## src/rtl/spi_frame_decoder_if.sv

```systemverilog
// SPI pin bundle plus decoded frame-buffer write port for spi_frame_decoder.
// The write port has no ready: when we=1, waddr/wdata are valid for that single cycle and must be taken then.
interface spi_frame_decoder_if #(
    parameter int ADDR_W = 12,
    parameter int DATA_W = 8
);
    logic              sck;
    logic              cs;
    logic              sdi;
    logic              we;
    logic [ADDR_W-1:0] waddr;
    logic [DATA_W-1:0] wdata;
    logic              done;
    logic              frame_err;
    logic              busy;
    logic [1:0]        state_dbg;

    modport slave (
        input  sck, cs, sdi,
        output we, waddr, wdata, done, frame_err, busy, state_dbg
    );

    modport master (
        output sck, cs, sdi,
        input  we, waddr, wdata, done, frame_err, busy, state_dbg
    );
endinterface

```

## src/rtl/spi_frame_decoder.sv

```systemverilog
// SPI mode-0 slave front-end: synchronises the pins, decodes address + burst data
// words into one-cycle frame-buffer writes, and flags clean or truncated frame ends.
module spi_frame_decoder #(
    parameter int ADDR_W         = 12,
    parameter int DATA_W         = 8,
    parameter int SYNC_STAGES    = 2,
    parameter int CS_ACTIVE_HIGH = 1
) (
    input logic                 clk,
    input logic                 reset,
    spi_frame_decoder_if.slave  bus
);
    localparam int   MAX_W  = (ADDR_W > DATA_W) ? ADDR_W : DATA_W;
    localparam int   CNT_W  = $clog2(MAX_W) + 1;
    localparam logic CS_ACT = (CS_ACTIVE_HIGH != 0);

    typedef enum logic [1:0] {S_IDLE, S_ADDR, S_DATA, S_END} state_t;

    state_t state, state_n;

    logic [SYNC_STAGES-1:0] sck_sync, cs_sync, sdi_sync;
    logic                   sck_d, cs_d;
    logic                   sck_s, sdi_s, sel, sel_d;
    logic                   sck_rise, sel_rise, sel_fall;

    logic [CNT_W-1:0]  cnt, cnt_inc;
    logic [MAX_W-1:0]  shreg, shreg_n;
    logic [ADDR_W-1:0] addr_reg;
    logic              wrote_any, end_ok, end_ok_n;
    logic              shift_en, addr_done, word_done;

    // cs stages reset to the selected level so a frame already in flight at
    // reset release never looks like a fresh select edge.
    always_ff @(posedge clk or negedge reset) begin
        if (!reset) begin
            sck_sync <= '0;
            sdi_sync <= '0;
            cs_sync  <= {SYNC_STAGES{CS_ACT}};
            sck_d    <= 1'b0;
            cs_d     <= CS_ACT;
        end else begin
            sck_sync <= {sck_sync[SYNC_STAGES-2:0], bus.sck};
            sdi_sync <= {sdi_sync[SYNC_STAGES-2:0], bus.sdi};
            cs_sync  <= {cs_sync[SYNC_STAGES-2:0], bus.cs};
            sck_d    <= sck_sync[SYNC_STAGES-1];
            cs_d     <= cs_sync[SYNC_STAGES-1];
        end
    end

    assign sck_s    = sck_sync[SYNC_STAGES-1];
    assign sdi_s    = sdi_sync[SYNC_STAGES-1];
    assign sel      = ~(cs_sync[SYNC_STAGES-1] ^ CS_ACT);
    assign sel_d    = ~(cs_d ^ CS_ACT);
    assign sck_rise = sck_s & ~sck_d;
    assign sel_rise = sel & ~sel_d;
    assign sel_fall = ~sel & sel_d;

    assign cnt_inc = cnt + 1'b1;
    assign shreg_n = {shreg[MAX_W-2:0], sdi_s};

    always_ff @(posedge clk or negedge reset) begin
        if (!reset) state <= S_IDLE;
        else        state <= state_n;
    end

    always_comb begin
        state_n   = state;
        shift_en  = 1'b0;
        addr_done = 1'b0;
        word_done = 1'b0;
        case (state)
            S_IDLE: if (sel_rise) state_n = S_ADDR;
            S_ADDR: begin
                shift_en = sck_rise;
                if (sck_rise && (cnt_inc == CNT_W'(ADDR_W))) begin
                    addr_done = 1'b1;
                    state_n   = S_DATA;
                end
                if (sel_fall) state_n = S_END;
            end
            S_DATA: begin
                shift_en = sck_rise;
                if (sck_rise && (cnt_inc == CNT_W'(DATA_W))) word_done = 1'b1;
                if (sel_fall) state_n = S_END;
            end
            S_END:   state_n = S_IDLE;
            default: state_n = S_IDLE;
        endcase
    end

    // A final bit arriving with the deselect is counted before the end is judged.
    assign end_ok_n = (state == S_DATA) &&
                      (word_done || (!sck_rise && (cnt == '0) && wrote_any));

    always_ff @(posedge clk or negedge reset) begin
        if (!reset) begin
            cnt           <= '0;
            shreg         <= '0;
            addr_reg      <= '0;
            wrote_any     <= 1'b0;
            end_ok        <= 1'b0;
            bus.we        <= 1'b0;
            bus.waddr     <= '0;
            bus.wdata     <= '0;
            bus.done      <= 1'b0;
            bus.frame_err <= 1'b0;
        end else begin
            bus.we        <= word_done;
            bus.done      <= (state == S_END) && end_ok;
            bus.frame_err <= (state == S_END) && !end_ok;
            if (state == S_IDLE) begin
                cnt       <= '0;
                shreg     <= '0;
                wrote_any <= 1'b0;
            end else if (shift_en) begin
                shreg <= shreg_n;
                cnt   <= (addr_done || word_done) ? '0 : cnt_inc;
            end
            if (addr_done) addr_reg <= shreg_n[ADDR_W-1:0];
            if (word_done) begin
                bus.waddr <= addr_reg;
                bus.wdata <= shreg_n[DATA_W-1:0];
                addr_reg  <= addr_reg + ADDR_W'(1);
                wrote_any <= 1'b1;
            end
            if (sel_fall && ((state == S_ADDR) || (state == S_DATA))) end_ok <= end_ok_n;
        end
    end

    assign bus.busy      = (state == S_ADDR) || (state == S_DATA);
    assign bus.state_dbg = state;
endmodule

```

## src/flat_wrapper.sv

```systemverilog
// flat-port wrapper written by rule: the top's interface ports become plain ports
module spi_frame_decoder_flat 
#(
    parameter int ADDR_W         = 12,
    parameter int DATA_W         = 8,
    parameter int SYNC_STAGES    = 2,
    parameter int CS_ACTIVE_HIGH = 1
)
  (clk, reset, bus_sck, bus_cs, bus_sdi, bus_we, bus_waddr, bus_wdata, bus_done, bus_frame_err, bus_busy, bus_state_dbg);
  spi_frame_decoder_if #(.ADDR_W(ADDR_W), .DATA_W(DATA_W)) bus_i ();
  input logic clk;
  input logic reset;
  input wire logic [$bits(bus_i.sck)-1:0] bus_sck;
  input wire logic [$bits(bus_i.cs)-1:0] bus_cs;
  input wire logic [$bits(bus_i.sdi)-1:0] bus_sdi;
  output wire logic [$bits(bus_i.we)-1:0] bus_we;
  output wire logic [$bits(bus_i.waddr)-1:0] bus_waddr;
  output wire logic [$bits(bus_i.wdata)-1:0] bus_wdata;
  output wire logic [$bits(bus_i.done)-1:0] bus_done;
  output wire logic [$bits(bus_i.frame_err)-1:0] bus_frame_err;
  output wire logic [$bits(bus_i.busy)-1:0] bus_busy;
  output wire logic [$bits(bus_i.state_dbg)-1:0] bus_state_dbg;
  assign bus_i.sck = bus_sck;
  assign bus_i.cs = bus_cs;
  assign bus_i.sdi = bus_sdi;
  assign bus_we = bus_i.we;
  assign bus_waddr = bus_i.waddr;
  assign bus_wdata = bus_i.wdata;
  assign bus_done = bus_i.done;
  assign bus_frame_err = bus_i.frame_err;
  assign bus_busy = bus_i.busy;
  assign bus_state_dbg = bus_i.state_dbg;
  spi_frame_decoder #(.ADDR_W(ADDR_W), .DATA_W(DATA_W), .SYNC_STAGES(SYNC_STAGES), .CS_ACTIVE_HIGH(CS_ACTIVE_HIGH)) u_core (.clk(clk), .reset(reset), .bus(bus_i));
endmodule
```

## config.mk

```make
export PLATFORM = asap7
export DESIGN_NAME = spi_frame_decoder_flat
export DESIGN_NICKNAME = d
export VERILOG_FILES = /design/src/rtl/spi_frame_decoder_if.sv /design/src/rtl/spi_frame_decoder.sv /design/src/flat_wrapper.sv
export SDC_FILE = /design/constraint.sdc
export NUM_CORES = 1
export LEC_CHECK = 0
export BUFFER_PORTS_ARGS = -buffer_cell BUFx2_ASAP7_75t_R
export CAP_MARGIN = 15
export CORE_MARGIN = 1
export CORE_UTILIZATION = 65
export CORNER = WC
export CTS_BUF_LIST = BUFx4_ASAP7_75t_R
export DETAILED_ROUTE_END_ITERATION = 6
export PLACE_DENSITY = 0.88
export SETUP_SLACK_MARGIN = 50.0
export SLEW_MARGIN = 20
export SYNTH_ARGS = -nofsm -noshare
export SYNTH_HDL_FRONTEND = slang
export SYNTH_SLANG_ARGS = --single-unit
```

## constraint.sdc

```tcl
# times in ps, capacitances in fF
create_clock -name clk -period 945 [get_ports clk]
set_input_delay 47.25 -clock clk [delete_from_list [all_inputs] [get_ports clk]]
set_output_delay 47.25 -clock clk [all_outputs]
set_load 0.5 [all_outputs]
```

==> flow_summary_export.csv, run 1 <==
group,metric,value,unit
synth,synth.area.top_cells,"DFFASRHQNx1 (53%), INVx1 (5.1%), OA21x2 (4.8%), AO21x1 (4.1%), OAI22x1 (3.6%)",
synth,synthCells,288,
detailed_routing,dr_total_vias,2993,
global_routing,grt_pass1_vias,2730,
clock_network,cts_setup_buffers,0,
cells_and_area,fillerInstances,339,
cells_and_area,regArea,23.9,um2
synth,synth-main-ff-cell,"DFFASRHQNx1",
critical_path,critPathMaxFanout,19,
timing,fin_setup_tns,0,ps
critical_path,crit_family,"simple AND/OR/NAND/NOR gates",
timing,final_hold_viol_count,0,
synth,async_flop_share,100,%
synth,synth.top_cell.area_share,53.3,%
timing,fin_crit,510,ps
detailed_routing,drt_iter0_drc,95,
synth,synth_area,44.8,um2
status,status,"completed",
critical_path,crit_path_end_kind,"flop",
critical_path,crit_path_cell_trace,"INVx3 -> AND4x1 -> AND3x1 -> AND2x2 -> AO221x1",
critical_path,cp.required,1004,ps
clock_network,clkLatencyLatePin,89,ps
clock_network,clk_path_buf_depth,2,
floorplan,start_util,66.9,%
detailed_routing,wl,782,um
clock_network,cts-resized-gates,0,
power_and_ir_drop,peakVddDrop,750,uV
detailed_routing,drt-pass1-iter-count,4,
place,port_buffers,30,
cells_and_area,drive_above_1_share,25.6,%
floorplan,dieArea,106,um2
place,dp.final_hpwl,575,um
place,dp_cells,428,
cells_and_area,multi_input_area,16.9,um2
detailed_routing,vias_per_cell,6.59,
cells_and_area,fin_util,78.0,%
timing,tightestPinTransition,243,ps
clock_network,clock-sinks,63,
cells_and_area,fin_area,52.2,um2
cells_and_area,final_cells,454,
detailed_routing,wl_per_cell,1.72,um
critical_path,slowest_delay,146,ps
timing,slew_headroom,24.2,%
floorplan,fp-row-count,30,
synth,yosysWarnings,1,
place,place_area,50.1,um2
global_routing,grt_pass1_wl,1270,um
global_routing,overflow,0,
synth,yosysTopAreaCell,"DFFASRHQNx1",
worst_hold_path,min_path_type,"primary input to flop",
detailed_routing,final_antenna_net_count,0,
floorplan,die_h,10.3,um
synth,seq_area_frac_synth,53.3,%
clock_network,cts.clk_slew.worst_paths,31,ps
critical_path,worst-path-buf-inv,1,
critical_path,start_kind,"flop",
timing,finalSetupViolations,0,
clock_network,htreeDepth,3,
timing,rsz0062_at_grt,"no",
cells_and_area,antenna_cells,0,
critical_path,arrival,570,ps
power_and_ir_drop,power.leakage,512,nW
clock_network,postCtsHoldBufs,10,
timing,maxSlewViolCount,0,
synth,ys_ff_latch,63,
synth,synth_area_per_cell,0.155,um2
floorplan,pin_count,31,
timing,whs,7.92,ps
clock_network,cts_buffers,9,
cells_and_area,area_growth,16.6,%
critical_path,worstSetupPathType,"flop to flop",
power_and_ir_drop,power_density,2280,mW/mm2
critical_path,cpMaxStageDelayCell,"DFFASRHQNx1",
timing,fmaxAchievable,1.96,GHz
detailed_routing,drc,0,
global_routing,grt_usage,9.25,%
cells_and_area,layout.nets,394,
synth,synthTopCellsByCount,"DFFASRHQNx1 (63), INVx1 (52), AO21x1 (21), OA21x2 (21), NAND2x1 (15)",
timing,fin_crit_sh,54.0,%
global_routing,grt_start_max_net_pins,40,
timing,clock_skew,5.69,ps
floorplan,fp.dieW,10.3,um
floorplan,core,66.9,um2
place,gp_congestion,0.559,
synth,yosysMostFrequentCell,"DFFASRHQNx1",
synth,synth_cell_types,37,
clock_network,cts_tree,"done",
clock_network,cts_root_buf,"BUFx4",
flow_run,maxCapViolations,0,
-- power by group --
group          leakage [nW]  switching [W]  internal, W
clock                  21.7      0.0000211    0.0000173
sequential              120     0.00000693    0.0000428
combinational           370      0.0000183    0.0000121
total                   512      0.0000463    0.0000723
-- path summary, 6_finish.rpt --
| path | startpoint | to | slack [ps] | cells after the start |
|---|---|---|---|---|
| max | u_core.bus.state_dbg[1] | u_core.addr_reg[4] | 435 | 5 |
| min | bus_cs | u_core.cs_sync[0] | 8 | 3 |
| max reg2reg | u_core.bus.state_dbg[1] | u_core.addr_reg[4] | 435 | 5 |
| min reg2reg | u_core.cs_sync[0] | u_core.cs_sync[1] | 66 | 1 |
| max in group asynchronous | reset | u_core.bus.waddr[4] | 801 | 5 |
| min in group asynchronous | reset | u_core.cs_d | 8 | 4 |
-- metal layers --
metal / track usage [%] / up-vias / routed length, um / part of all wire (%)
M7: 0 / - / 0 / 0
M3: 19.9 / 212 / 429 / 55
M6: 0 / 0 / 0 / 0
M2: 19.6 / 1648 / 250 / 32
M1: - / 1108 / - / -
M5: 2.61 / 0 / 18 / 2.3
M4: 3.03 / 25 / 84 / 11
-- worst reg2reg max path, stage by stage (launching register included) --
cell and delay [ps]:
DFFASRHQNx1 146, INVx3 38, AND4x1 56, AND3x1 130
AND2x2 72, AO221x1 40
-- logic make-up after synthesis --
logic type	share of synthesized area (%)
other	0.0977
AOI/OAI and AO/OA	22.2
DFF	53.3
buffers and inverters	8.79
xor gates and xnor gates	1.07
and+or+nand+nor	14.5
-- through the flow --
stage	power, W	worst slack [ps]
2_1_floorplan	0.0000777	542
3_3_place_gp	0.0000804	454
3_5_place_dp	0.0000810	439
4_1_cts	0.000119	434
5_1_grt	0.000123	422
6_report	0.000119	435
-- cell usage in the layout (no fill, tap or decap), types with 3 or more instances in the layout --
cell type    instances
OA21x2              21
NAND2x1             15
NOR2x1               7
OAI21x1             11
OR2x2                3
TIEHIx1             63
AOI21x1              7
BUFx2               39
OAI22x1             11
INVx2                6
OR4x1                3
AO32x1               9
AND2x2               8
BUFx4               11
INVx1               52
AND3x1              12
AO21x1              21
DFFASRHQNx1         63
OR3x1                9
-- final cells by class --
type	count	share of cell area [%]
sequential	63	45.7
multi-input combinational	156	32.4
timing repair buffer	41	5.78
tie	63	5.28
inverter	55	4.75
tap	60	3.35
clock buffer	11	2.15
clock inverter	5	0.559
Note: power is estimated with default switching activity, not from simulation.
==> inputs of run 2 (changes only) <==
--- a/config.mk
+++ b/config.mk
@@ -5,14 +5,15 @@
 export SDC_FILE = /design/constraint.sdc
 export NUM_CORES = 1
 export LEC_CHECK = 0
+export ABC_AREA = 1
 export BUFFER_PORTS_ARGS = -buffer_cell BUFx2_ASAP7_75t_R
 export CAP_MARGIN = 15
 export CORE_MARGIN = 1
-export CORE_UTILIZATION = 65
+export CORE_UTILIZATION = 61
 export CORNER = WC
 export CTS_BUF_LIST = BUFx4_ASAP7_75t_R
 export DETAILED_ROUTE_END_ITERATION = 6
-export PLACE_DENSITY = 0.88
+export PLACE_DENSITY = 0.83
 export SETUP_SLACK_MARGIN = 50.0
 export SLEW_MARGIN = 20
 export SYNTH_ARGS = -nofsm -noshare
==> constraint.sdc (replaced) <==
# times in ps, capacitances in fF
create_clock -name clk -period 525 [get_ports clk]
set_input_delay 26.25 -clock clk [delete_from_list [all_inputs] [get_ports clk]]
set_output_delay 26.25 -clock clk [all_outputs]
set_load 0.5 [all_outputs]
==> flow_summary_export.csv, run 2 <==
group,metric,value,unit
detailed_routing,drt_iter0_drc,62,
global_routing,grt_start_max_net_pins,42,
synth,ys_ff_latch,63,
power_and_ir_drop,power_frac_comb,28.5,%
synth,async_flop_share,100,%
floorplan,pin_count,31,
synth,synth-main-ff-cell,"DFFASRHQNx1",
power_and_ir_drop,peakVddDrop,1610,uV
worst_hold_path,holdPathStages,4,
synth,yosysWarnings,1,
worst_hold_path,min_path_type,"primary input to flop",
power_and_ir_drop,power_density,4010,mW/mm2
status,status,"completed",
floorplan,fp-row-count,32,
synth,synth_cell_types,29,
floorplan,start_util,62.7,%
timing,tightestPinTransition,220,ps
clock_network,cts_buffers,9,
timing,final_hold_viol_count,0,
place,dp_cells,478,
timing,whs,11.5,ps
power_and_ir_drop,internal_power,0.000136,W
power_and_ir_drop,power.leakage,578,nW
cells_and_area,layout_commonest_cell,"INVx1",
clock_network,clock-sinks,63,
synth,synth_area_per_cell,0.140,um2
place,gp_congestion,0.551,
detailed_routing,wl,753,um
clock_network,cts.clk_slew.worst_paths,32,ps
timing,rsz0062_at_grt,"no",
timing,clock_skew,6.25,ps
floorplan,dieArea,117,um2
global_routing,grt_pass1_vias,2884,
detailed_routing,drc,0,
critical_path,critPathMaxFanout,20,
critical_path,reg2reg_depth,10,
synth,seq_area_frac_synth,50.4,%
cells_and_area,layout_common_cells,"INVx1 (70), DFFASRHQNx1 (63), TIEHIx1 (63)",
cells_and_area,antenna_cells,0,
power_and_ir_drop,p_sw_share,38.7,%
clock_network,htreeDepth,3,
detailed_routing,final_antenna_net_count,0,
synth,yosysTopAreaCell,"DFFASRHQNx1",
floorplan,fp.dieW,10.8,um
timing,fmaxAchievable,2.18,GHz
synth,synthCells,339,
timing,finalSetupViolations,0,
cells_and_area,layout.nets,449,
timing,maxSlewViolCount,0,
cells_and_area,fillerInstances,418,
critical_path,crit_path_end_kind,"flop",
global_routing,overflow,0,
timing,fin_setup_tns,0,ps
floorplan,core,75.6,um2
global_routing,grt_pass1_wl,1290,um
synth,synth_area,47.4,um2
cells_and_area,drive_above_1_share,22.3,%
synth,synthTopCellsByCount,"INVx1 (70), DFFASRHQNx1 (63), NOR2x1 (50), AO21x1 (29), NAND2x1 (24)",
global_routing,grt_usage,8.84,%
timing,fin_crit,458,ps
critical_path,cp.required,584,ps
flow_run,maxCapViolations,0,
critical_path,worstSetupPathType,"flop to flop",
critical_path,arrival,517,ps
detailed_routing,drt-pass1-iter-count,3,
timing,fin_crit_sh,87.3,%
detailed_routing,dr_total_vias,3044,
synth,synth.top_cell.area_share,50.4,%
power_and_ir_drop,finalPower,0.000223,W
cells_and_area,area_growth,17.5,%
power_and_ir_drop,pwr-share-seq,39.8,%
power_and_ir_drop,power.share.clock,31.7,%
power_and_ir_drop,switchingPower,0.0000862,W
cells_and_area,final_cells,513,
synth,synth.area.top_cells,"DFFASRHQNx1 (50%), NOR2x1 (9.2%), INVx1 (6.5%), AO21x1 (5.4%), NAND2x1 (4.4%)",
clock_network,cts_root_buf,"BUFx4",
synth,yosysMostFrequentCell,"INVx1",
critical_path,start_kind,"flop",
detailed_routing,vias_per_cell,5.93,
detailed_routing,wl_per_cell,1.47,um
clock_network,cts_tree,"done",
clock_network,clkLatencyLatePin,90,ps
place,port_buffers,30,
place,dp.final_hpwl,530,um
floorplan,die_h,10.8,um
timing,slew_headroom,31.1,%
clock_network,clk_path_buf_depth,2,
## run 2: changes by cell type after synthesis, moves of 9 or more
cell	before	now
NAND2x1	15	24
OA21x2	21	3
BUFx2	6	17
OAI22x1	11	1
INVx1	52	70
NOR2x1	7	50
AND3x1	12	3
## run 2: cells by family after synthesis
logic type / after synthesis / share of synthesized area (%)
other: 1 / 0.0924
buffers and inverters: 96 / 11.1
DFF: 63 / 50.4
AOI/OAI and AO/OA: 72 / 16.0
xor gates and xnor gates: 7 / 2.37
and+or+nand+nor: 100 / 20.0
## run 2: power by group through the flow
stage / registers [W] / clock network, W / logic, W
after floorplan: 0.0000901 / 0 / 0.0000504
after global placement: 0.0000904 / 0 / 0.0000606
final: 0.0000887 / 0.0000707 / 0.0000637
after CTS: 0.0000888 / 0.0000713 / 0.0000628
after detailed placement: 0.0000908 / 0 / 0.0000612
after global routing: 0.0000893 / 0.0000749 / 0.0000678
## run 2: through the flow
step | util, % | area, um2 | setup WS (ps)
6_report | 73.6 | 55.6 | 66.5
5_1_grt | 73.6 | 55.6 | 52.2
4_1_cts | 73.1 | 55.3 | 59.4
3_5_place_dp | 69.8 | 52.8 | 49.5
3_3_place_gp | 69.8 | 52.8 | 66.3
2_1_floorplan | - | 50.1 | 124
## run 2: critical path, stage by stage (launching register included)
cell and delay, ps:
DFFASRHQNx1 118, INVx4 30, NOR2x2 24, NAND2x2 36, NOR2x2 26, NAND2x2 24
BUFx5 59, NOR2x1 41, NOR2x1 24, NOR2x1 20, AOI21x1 18
## run 2: path summary, 6_finish.rpt
path	slack, ps	to	from
max	67	u_core.addr_reg[9]	u_core.bus.state_dbg[0]
min	11	u_core.cs_sync[0]	bus_cs
max reg2reg	67	u_core.addr_reg[9]	u_core.bus.state_dbg[0]
min reg2reg	67	u_core.sdi_sync[1]	u_core.sdi_sync[0]
max in group asynchronous	397	u_core.bus.state_dbg[1]	reset
min in group asynchronous	22	u_core.cs_sync[0]	reset
## run 2: final cells by class
cell class	count	area [um2]	share of cell area (%)
clock buffers	11	1.12	2.02
clock inverters	5	0.321	0.577
inverters	72	3.21	5.77
multi-input cells	179	18.2	32.7
flip-flops and latches	63	23.9	42.9
well taps	64	1.87	3.35
tie cells	63	2.76	4.95
repair buffers	56	4.32	7.76
## run 2: timing repair
action                                  4_1_cts  5_1_grt
gates resized for setup                       1        1
endpoints found under the setup margin        1        4
hold buffers                                 14        0
pin swaps                                     0        1
endpoints found under the hold margin        39        0
setup buffers                                 0        5
## run 2: layer usage
metal  GRT usage [%]  wire [um]
M2              18.9        258
M3              18.2        390
M4              2.53         73
M5              3.70         31
M6                 0          0
M7                 0          0
==> inputs of run 3 (changes only) <==
--- a/config.mk
+++ b/config.mk
@@ -9,11 +9,10 @@
 export BUFFER_PORTS_ARGS = -buffer_cell BUFx2_ASAP7_75t_R
 export CAP_MARGIN = 15
 export CORE_MARGIN = 1
-export CORE_UTILIZATION = 61
+export CORE_UTILIZATION = 24
 export CORNER = WC
 export CTS_BUF_LIST = BUFx4_ASAP7_75t_R
 export DETAILED_ROUTE_END_ITERATION = 6
-export PLACE_DENSITY = 0.83
 export SETUP_SLACK_MARGIN = 50.0
 export SLEW_MARGIN = 20
 export SYNTH_ARGS = -nofsm -noshare
==> flow_summary_export.csv, run 3 (synthesized netlist as in run 2, its figures left out) <==
group,metric,value,unit
detailed_routing,wl,814,um
clock_network,cts_buffers,9,
cells_and_area,layout_commonest_cell,"INVx1",
clock_network,clk_path_buf_depth,2,
cells_and_area,drive_above_1_share,21.4,%
cells_and_area,multi_input_area,18.2,um2
cells_and_area,fin_area,56.4,um2
detailed_routing,wl_m4,58,um
critical_path,worst_r2r_endpoint,"u_core.addr_reg[9]",
critical_path,cp_common_cell,"NAND2x1",
place,place_area,53.8,um2
floorplan,core,193,um2
cells_and_area,fillerInstances,909,
timing,clock_skew,7.07,ps
place,dp.final_hpwl,587,um
detailed_routing,drt_iter0_drc,96,
global_routing,overflow,0,
critical_path,r2r_start,"u_core.bus.state_dbg[0]",
clock_network,cts_setup_buffers,0,
critical_path,reg2reg_depth,10,
global_routing,grt_usage,4.06,%
detailed_routing,drc,0,
timing,fin_crit_sh,85.9,%
timing,fin_setup_tns,0,ps
flow_run,maxCapViolations,0,
timing,slew_headroom,55.0,%
worst_hold_path,hold_end,"u_core.sdi_sync[0]",
clock_network,htreeDepth,3,
timing,finalSetupViolations,0,
critical_path,worstSetupPathType,"flop to output pin",
critical_path,slowest_delay,120,ps
detailed_routing,wl_per_cell,1.49,um
place,gp_congestion,0.534,
critical_path,arrival,425,ps
cells_and_area,regArea,23.9,um2
critical_path,critPathMaxFanout,15,
clock_network,clkLatencyLatePin,93,ps
global_routing,grt_pass1_wl,1340,um
timing,fin_crit,451,ps
power_and_ir_drop,peakVddDrop,1220,uV
critical_path,crit_path_cell_trace,"INVx4 -> NAND2x1 -> NAND2x1 -> BUFx2",
detailed_routing,top_layer_used,"M5",
timing,tightestPinTransition,144,ps
detailed_routing,drt-pass1-iter-count,4,
clock_network,clock-sinks,63,
detailed_routing,vias_per_cell,5.53,
floorplan,fp-row-count,51,
detailed_routing,wl_m2,317,um
status,status,"completed",
place,port_buffers,30,
worst_hold_path,hold_start,"bus_sdi",
critical_path,start_kind,"flop",
cells_and_area,layout.nets,444,
worst_hold_path,min_path_type,"primary input to flop",
timing,fmaxAchievable,2.22,GHz
floorplan,start_util,24.6,%
detailed_routing,final_antenna_net_count,0,
critical_path,r2r_slack,77,ps
critical_path,cp.required,499,ps
global_routing,grt_start_max_net_pins,42,
cells_and_area,area_growth,19.0,%
clock_network,postCtsHoldBufs,14,
cells_and_area,antenna_cells,0,
detailed_routing,wl_m3,411,um
worst_hold_path,holdPathStages,4,
floorplan,pin_count,31,
global_routing,grt_pass1_vias,2837,
power_and_ir_drop,power_density,3940,mW/mm2
critical_path,crit_path_end_kind,"output pin",
floorplan,fp.dieW,16.0,um
detailed_routing,dr_total_vias,3022,
critical_path,cpMaxStageDelayCell,"DFFASRHQNx1",
clock_network,cts.clk_slew.worst_paths,32,ps
timing,maxSlewViolCount,0,
floorplan,dieArea,257,um2
power_and_ir_drop,power.leakage,566,nW
clock_network,cts_root_buf,"BUFx4",
cells_and_area,layout_common_cells,"INVx1 (70), DFFASRHQNx1 (63), TIEHIx1 (63)",
timing,final_hold_viol_count,0,
floorplan,die_h,16.0,um
timing,rsz0062_at_grt,"no",
clock_network,cts_tree,"done",
## run 3: cell count changes in the layout (fill, tap and decap cells not counted), sizes merged
cell / before / now
BUF: 67 / 61
INV: 77 / 78
## run 3: power breakdown
group | switching (W) | total (W) | internal (W)
Clock | 0.0000414 | 0.0000716 | 0.0000302
Combinational | 0.0000382 | 0.0000615 | 0.0000229
Sequential | 0.00000845 | 0.0000888 | 0.0000802
## run 3: worst max path at each step
stage | cells past startpoint | from | endpoint | slack [ps]
detailed placement | 10 | u_core.bus.state_dbg[0] | u_core.addr_reg[9] | 79
global route | 4 | u_core.bus.state_dbg[0] | bus_busy | 52
finish | 4 | u_core.bus.state_dbg[0] | bus_busy | 74
CTS | 4 | u_core.bus.state_dbg[0] | bus_busy | 69
floorplan | 9 | u_core.bus.state_dbg[0] | u_core.addr_reg[10] | 124
global placement | 10 | u_core.bus.state_dbg[0] | u_core.addr_reg[9] | 87
## run 3: layout make-up
cell class                      instances  share of cell area (%)
Clock buffer                           10                    1.81
Clock inverter                          6                   0.776
Inverter                               72                    5.69
Multi-Input combinational cell        179                    32.2
Sequential cell                        63                    42.4
Tap cell                              102                    5.28
Tie cell                               63                    4.89
Timing Repair Buffer                   51                    6.96
## run 3: per-stage QoR
step / cells / total power (W) / setup WS [ps] / util, % / hold slack, ps
after global placement: 516 / 0.000150 / 86.5 / 27.9 / 33.0
after CTS: 546 / 0.000224 / 69.2 / 29.3 / 6.09
after detailed placement: 516 / 0.000151 / 78.6 / 27.9 / 33.1
after global routing: 546 / 0.000232 / 52.4 / 29.3 / 3.16
after floorplan: 401 / 0.000140 / 124 / - / -16.6
final: 546 / 0.000222 / 74.2 / 29.3 / 9.95
## run 3: per-layer routing
layer  GRT usage, %  up-vias
M2             8.36     1687
M7                0        -
M3             8.24      132
M6                0        0
M5             1.49        0
M4             1.75       29
M1                -     1174
## run 3: critical path, delay by kind of cell (launching register included)
family / cells / cell delay, ps
and+or+nand+nor: 2 / 124
DFF: 1 / 120
buffers and inverters: 2 / 86
